[src/rtl/nibble_serial_subtractor.sv]
// nibble_serial_subtractor: multi-cycle A - B - Bin, one 4-bit nibble per clock using borrow-select.
module nibble_serial_subtractor #(
  parameter int N_NIB = 4
) (
  input  logic               Clk,
  input  logic               Reset_n,
  input  logic               Run,
  input  logic [4*N_NIB-1:0] A,
  input  logic [4*N_NIB-1:0] B,
  input  logic               Bin,
  output logic [4*N_NIB-1:0] D,
  output logic               Bout,
  output logic               V,
  output logic               Busy,
  output logic               Done
);
  localparam int W  = 4*N_NIB;
  localparam int CW = $clog2(N_NIB)+1;
  typedef enum logic [1:0] {IDLE, CALC, DONE} state_t;
  state_t state;
  logic [W-1:0] a_q, b_q, a_sh, b_sh, d_next;
  logic [CW-1:0] cnt;
  logic brw, last;
  logic [4:0] d0, d1, sel;
  // Both borrow candidates are formed every cycle; bit 4 of each is its nibble borrow-out.
  always_comb begin
    a_sh = a_q >> {cnt, 2'b00};
    b_sh = b_q >> {cnt, 2'b00};
    d0 = {1'b0, a_sh[3:0]} - {1'b0, b_sh[3:0]};
    d1 = d0 - 5'd1;
    sel = brw ? d1 : d0;
    last = cnt == CW'(N_NIB-1);
    d_next = D;
    for (int j = 0; j < N_NIB; j++)
      if (cnt == CW'(j)) d_next[4*j +: 4] = sel[3:0];
  end
  always_ff @(posedge Clk or negedge Reset_n) begin
    if (!Reset_n) begin
      state <= IDLE;
      a_q <= '0;
      b_q <= '0;
      cnt <= '0;
      brw <= 1'b0;
      D <= '0;
      Bout <= 1'b0;
      V <= 1'b0;
      Busy <= 1'b0;
      Done <= 1'b0;
    end else begin
      case (state)
        IDLE: if (Run) begin
          a_q <= A;
          b_q <= B;
          brw <= Bin;
          cnt <= '0;
          state <= CALC;
          Busy <= 1'b1;
        end
        CALC: begin
          D <= d_next;
          brw <= sel[4];
          cnt <= cnt + CW'(1);
          if (last) begin
            state <= DONE;
            Busy <= 1'b0;
            Done <= 1'b1;
            Bout <= sel[4];
            V <= (a_q[W-1] != b_q[W-1]) && (d_next[W-1] != a_q[W-1]);
          end
        end
        DONE: if (!Run) begin
          state <= IDLE;
          Done <= 1'b0;
        end
        default: state <= IDLE;
      endcase
    end
  end
endmodule

[config.mk]
export PLATFORM = ihp-sg13g2
export DESIGN_NAME = nibble_serial_subtractor
export DESIGN_NICKNAME = d
export VERILOG_FILES = /design/src/rtl/nibble_serial_subtractor.sv
export SDC_FILE = /design/constraint.sdc
export NUM_CORES = 1
export LEC_CHECK = 0
export ABC_AREA = 1
export BUFFER_PORTS_ARGS = -buffer_cell sg13g2_buf_2
export CORE_MARGIN = 20
export CORE_UTILIZATION = 35
export DETAILED_ROUTE_END_ITERATION = 10
export GPL_TIMING_DRIVEN = 0
export PLACE_DENSITY = 0.64
export SYNTH_ARGS = -nofsm -noshare
export SYNTH_HDL_FRONTEND = slang
export SYNTH_SLANG_ARGS = --single-unit
[constraint.sdc]
create_clock -name Clk -period 1.86 [get_ports Clk]
set_input_delay 0.372 -clock Clk [delete_from_list [all_inputs] [get_ports Clk]]
set_output_delay 0.372 -clock Clk [all_outputs]
set_load 0.03 [all_outputs]
==> results.txt <==
dominant cells by area after synthesis: dfrbpq_1 (56%), mux2_1 (11%), nor2_1 (6.3%), nand2_1 (4.3%), a21oi_1 (3.7%)
most common library cells after synthesis: dfrbpq_1 (58), nor2_1 (44), mux2_1 (31)
I/O Pins: 56
# H-tree levels: 4
Max Slew Vio Count: 0
post-synthesis instance total: 285
Top Layer Used: Metal5
Clock Skews: 0.00895 ns
failing checks: fanout limit
CP max stage delay: 0.21 ns
Worst Path Max Fanout: 8
layout cell share with drive strength beyond 1: 25.7%
GRT Total Usage: 5.40%
unrepaired setup endpoints after global routing: no
status: finished, violations left
Clock Latency Late Sink: 0.33 ns
Max-Cap Viols: 0
dpl hpwl: 7.65 mm
final WL: 9.89 mm
# setup viols final: 0
DRC marker count from the first detailed-route iteration: 95
Starting Density: 36.2%
Metal4 wire length: 88 microns
R2R cell count: 20
reg2reg end: V
Post-DRT Antenna Nets: 0
CTS tree: built
worst r2r src: cnt[0]
residual DRC count: 0
clock tree buffer depth: 2
syn avg cell area: 17.9 sq um
register area share after synthesis: 55.8%
initial antenna violation count: 0
crit-path most repeated cell: nand2_1
FF-to-FF setup slack: 0.18 ns
Fin. Hold Viols: 0
diodes inserted: 0
Area growth syn-to-layout: 22.3%
YS warnings: 1
FF/Latch Area: 2840 sq um
routability cong.: 0.494
NumNets Final: 421
Final Cycle Share: 90.3%
Critical Path Sink: V
vias in the first global route: 2,316
worst setup path class: flip-flop to flip-flop
FMAX: 595 MHz
synth unique cells: 24
die height: 161 microns
row count: 31
Num CTS Buffers: 17
core area: 14,100 sq um
top_reg_cell synth: dfrbpq_1
dominant cell type by area after synthesis: dfrbpq_1
post-layout minimum cycle time: 1.68 ns
gr ovfl total: 0
mean routed wirelength per cell: 25.4 microns
max-fanout violation count: 1
cts hold-fix bufs: 0
clock slew at reported path FFs: 0.03 ns
ordered cell list for the critical path: buf_16 -> buf_4 -> inv_8 -> nand2_2 -> o21ai_1 -> nor2_1 -> nand2_1 -> nor2_1 -> nor2_2 -> nand2_1 -> nand2_1 -> nand2_2 -> nand2_1 -> nand2_2 -> nand2_2 -> nand2_2 -> nand3_1 -> nand2_1 -> nand2_1 -> nand2_1
Metal2 Routed Length: 5.18 mm
post-layout util: 44.3%
post-synth top area share: 55.8%
CTS root buffer: buf_4
Yosys reg bits: 58
CTS sink count: 58
Hold Path Class: input port to flip-flop
first-pass GRT wire length: 15.1 mm
syn_nets: 321
Critical Path AT: 1.89 ns
Die Wd: 161 microns
CP startpoint: cnt[0]
DR pass1 iterations: 4
Worst setup SP type: flip-flop
Port Buffers: 55
Cell Area, Synth: 5090 sq um
worst-margin pin slew: 0.295 ns
Tap Count: 0
hold slack: 0.217 ns
fillcell total: 874
full die area: 25,800 sq um
most numerous cell in the Yosys netlist: dfrbpq_1
CP max stage cell: dfrbpq_2
Metal3 WL: 4.62 mm
Critical Path RT: 2.07 ns
area of the multi-input gates: 1940 sq um
Worst setup EP type: flip-flop
largest net degree at the start of global routing: 17
Vias: 2,172
Slew HR: 88.2%
vias per cell: 5.58
-- state kept, by name (all words and copies together), names as in the netlist --
register  count
D            16
a_q          16
b_q          16
cnt           3
state         2
Bout          1
Busy          1
Done          1
V             1
brw           1
-- kinds of logic after synthesis --
| family | Yosys count | share of synthesized area [%] |
|---|---|---|
| mux | 31 | 11.0 |
| flops | 58 | 55.8 |
| buf+inv | 39 | 6.20 |
| simple gates | 116 | 19.0 |
| xor+xnor | 4 | 1.14 |
| compound gates | 37 | 6.77 |
-- through the flow --
step | setup TNS [ns] | instance area [sq um] | worst slack (ns) | instances
global route | 0 | 6230 | 0.000145 | 389
detailed placement | -0.0530 | 5710 | -0.0530 | 356
finish | 0 | 6230 | 0.180 | 389
CTS | 0 | 6130 | 0.0115 | 379
floorplan | 0 | 5090 | 0.449 | 285
global placement | 0 | 5590 | 0.273 | 340
-- worst max-delay path: cells and delay by family (launching register included) --
family          cells  cell delay [ns]
buf+inv             3             0.24
simple gates       16             1.01
compound gates      1             0.10
flops               1             0.21
-- final cells by class --
cell class,count,share of cell area (%)
buffer,7,2.04
inverter,32,3.03
sequential,58,45.7
clock inverter,6,0.524
timing repair buffer,81,11.3
clock buffer,17,6.29
multi-input combinational,188,31.1
-- worst min-delay path by stage --
| stage | from | cells past startpoint | slack (ns) | end |
|---|---|---|---|---|
| finish | A[10] | 3 | 0.22 | a_q[10] |
| global placement | b_q[1] | 2 | 0.28 | b_q[1] |
| floorplan | b_q[1] | 2 | 0.27 | b_q[1] |
| CTS | B[10] | 3 | 0.20 | b_q[10] |
| detailed placement | Bout | 2 | 0.28 | Bout |
| global route | B[10] | 3 | 0.19 | b_q[10] |
-- per-layer routing --
metal | up-vias | GRT usage (%)
Metal1 | 1180 | -
Metal2 | 967 | 13.0
Metal3 | 23 | 9.08
Metal4 | 2 | 0
Metal5 | - | 0
-- cell usage in the layout, fill, tap and decap left out, types with 4 or more instances in the layout --
cell and instances:
nor2_2 4, buf_8 16, nor2_1 43, buf_1 28, a21oi_1 21, nand2_2 11, o21ai_1 12, inv_1 36
nor2b_1 4, nand2_1 30, buf_2 56, dfrbpq_1 56, nand3_1 16, mux2_1 31
-- timing repair --
action | 4_1_cts | 5_1_grt
gates cloned | 0 | 0
setup endpoints to repair | 2 | 12
endpoints found under the hold margin | 0 | 0
resized for setup | 1 | 6
pin swaps | 0 | 7
setup buffers | 0 | 10
Power is not shown: default switching activity piles up to over one toggle a cycle in this logic, so the estimate is an artifact.
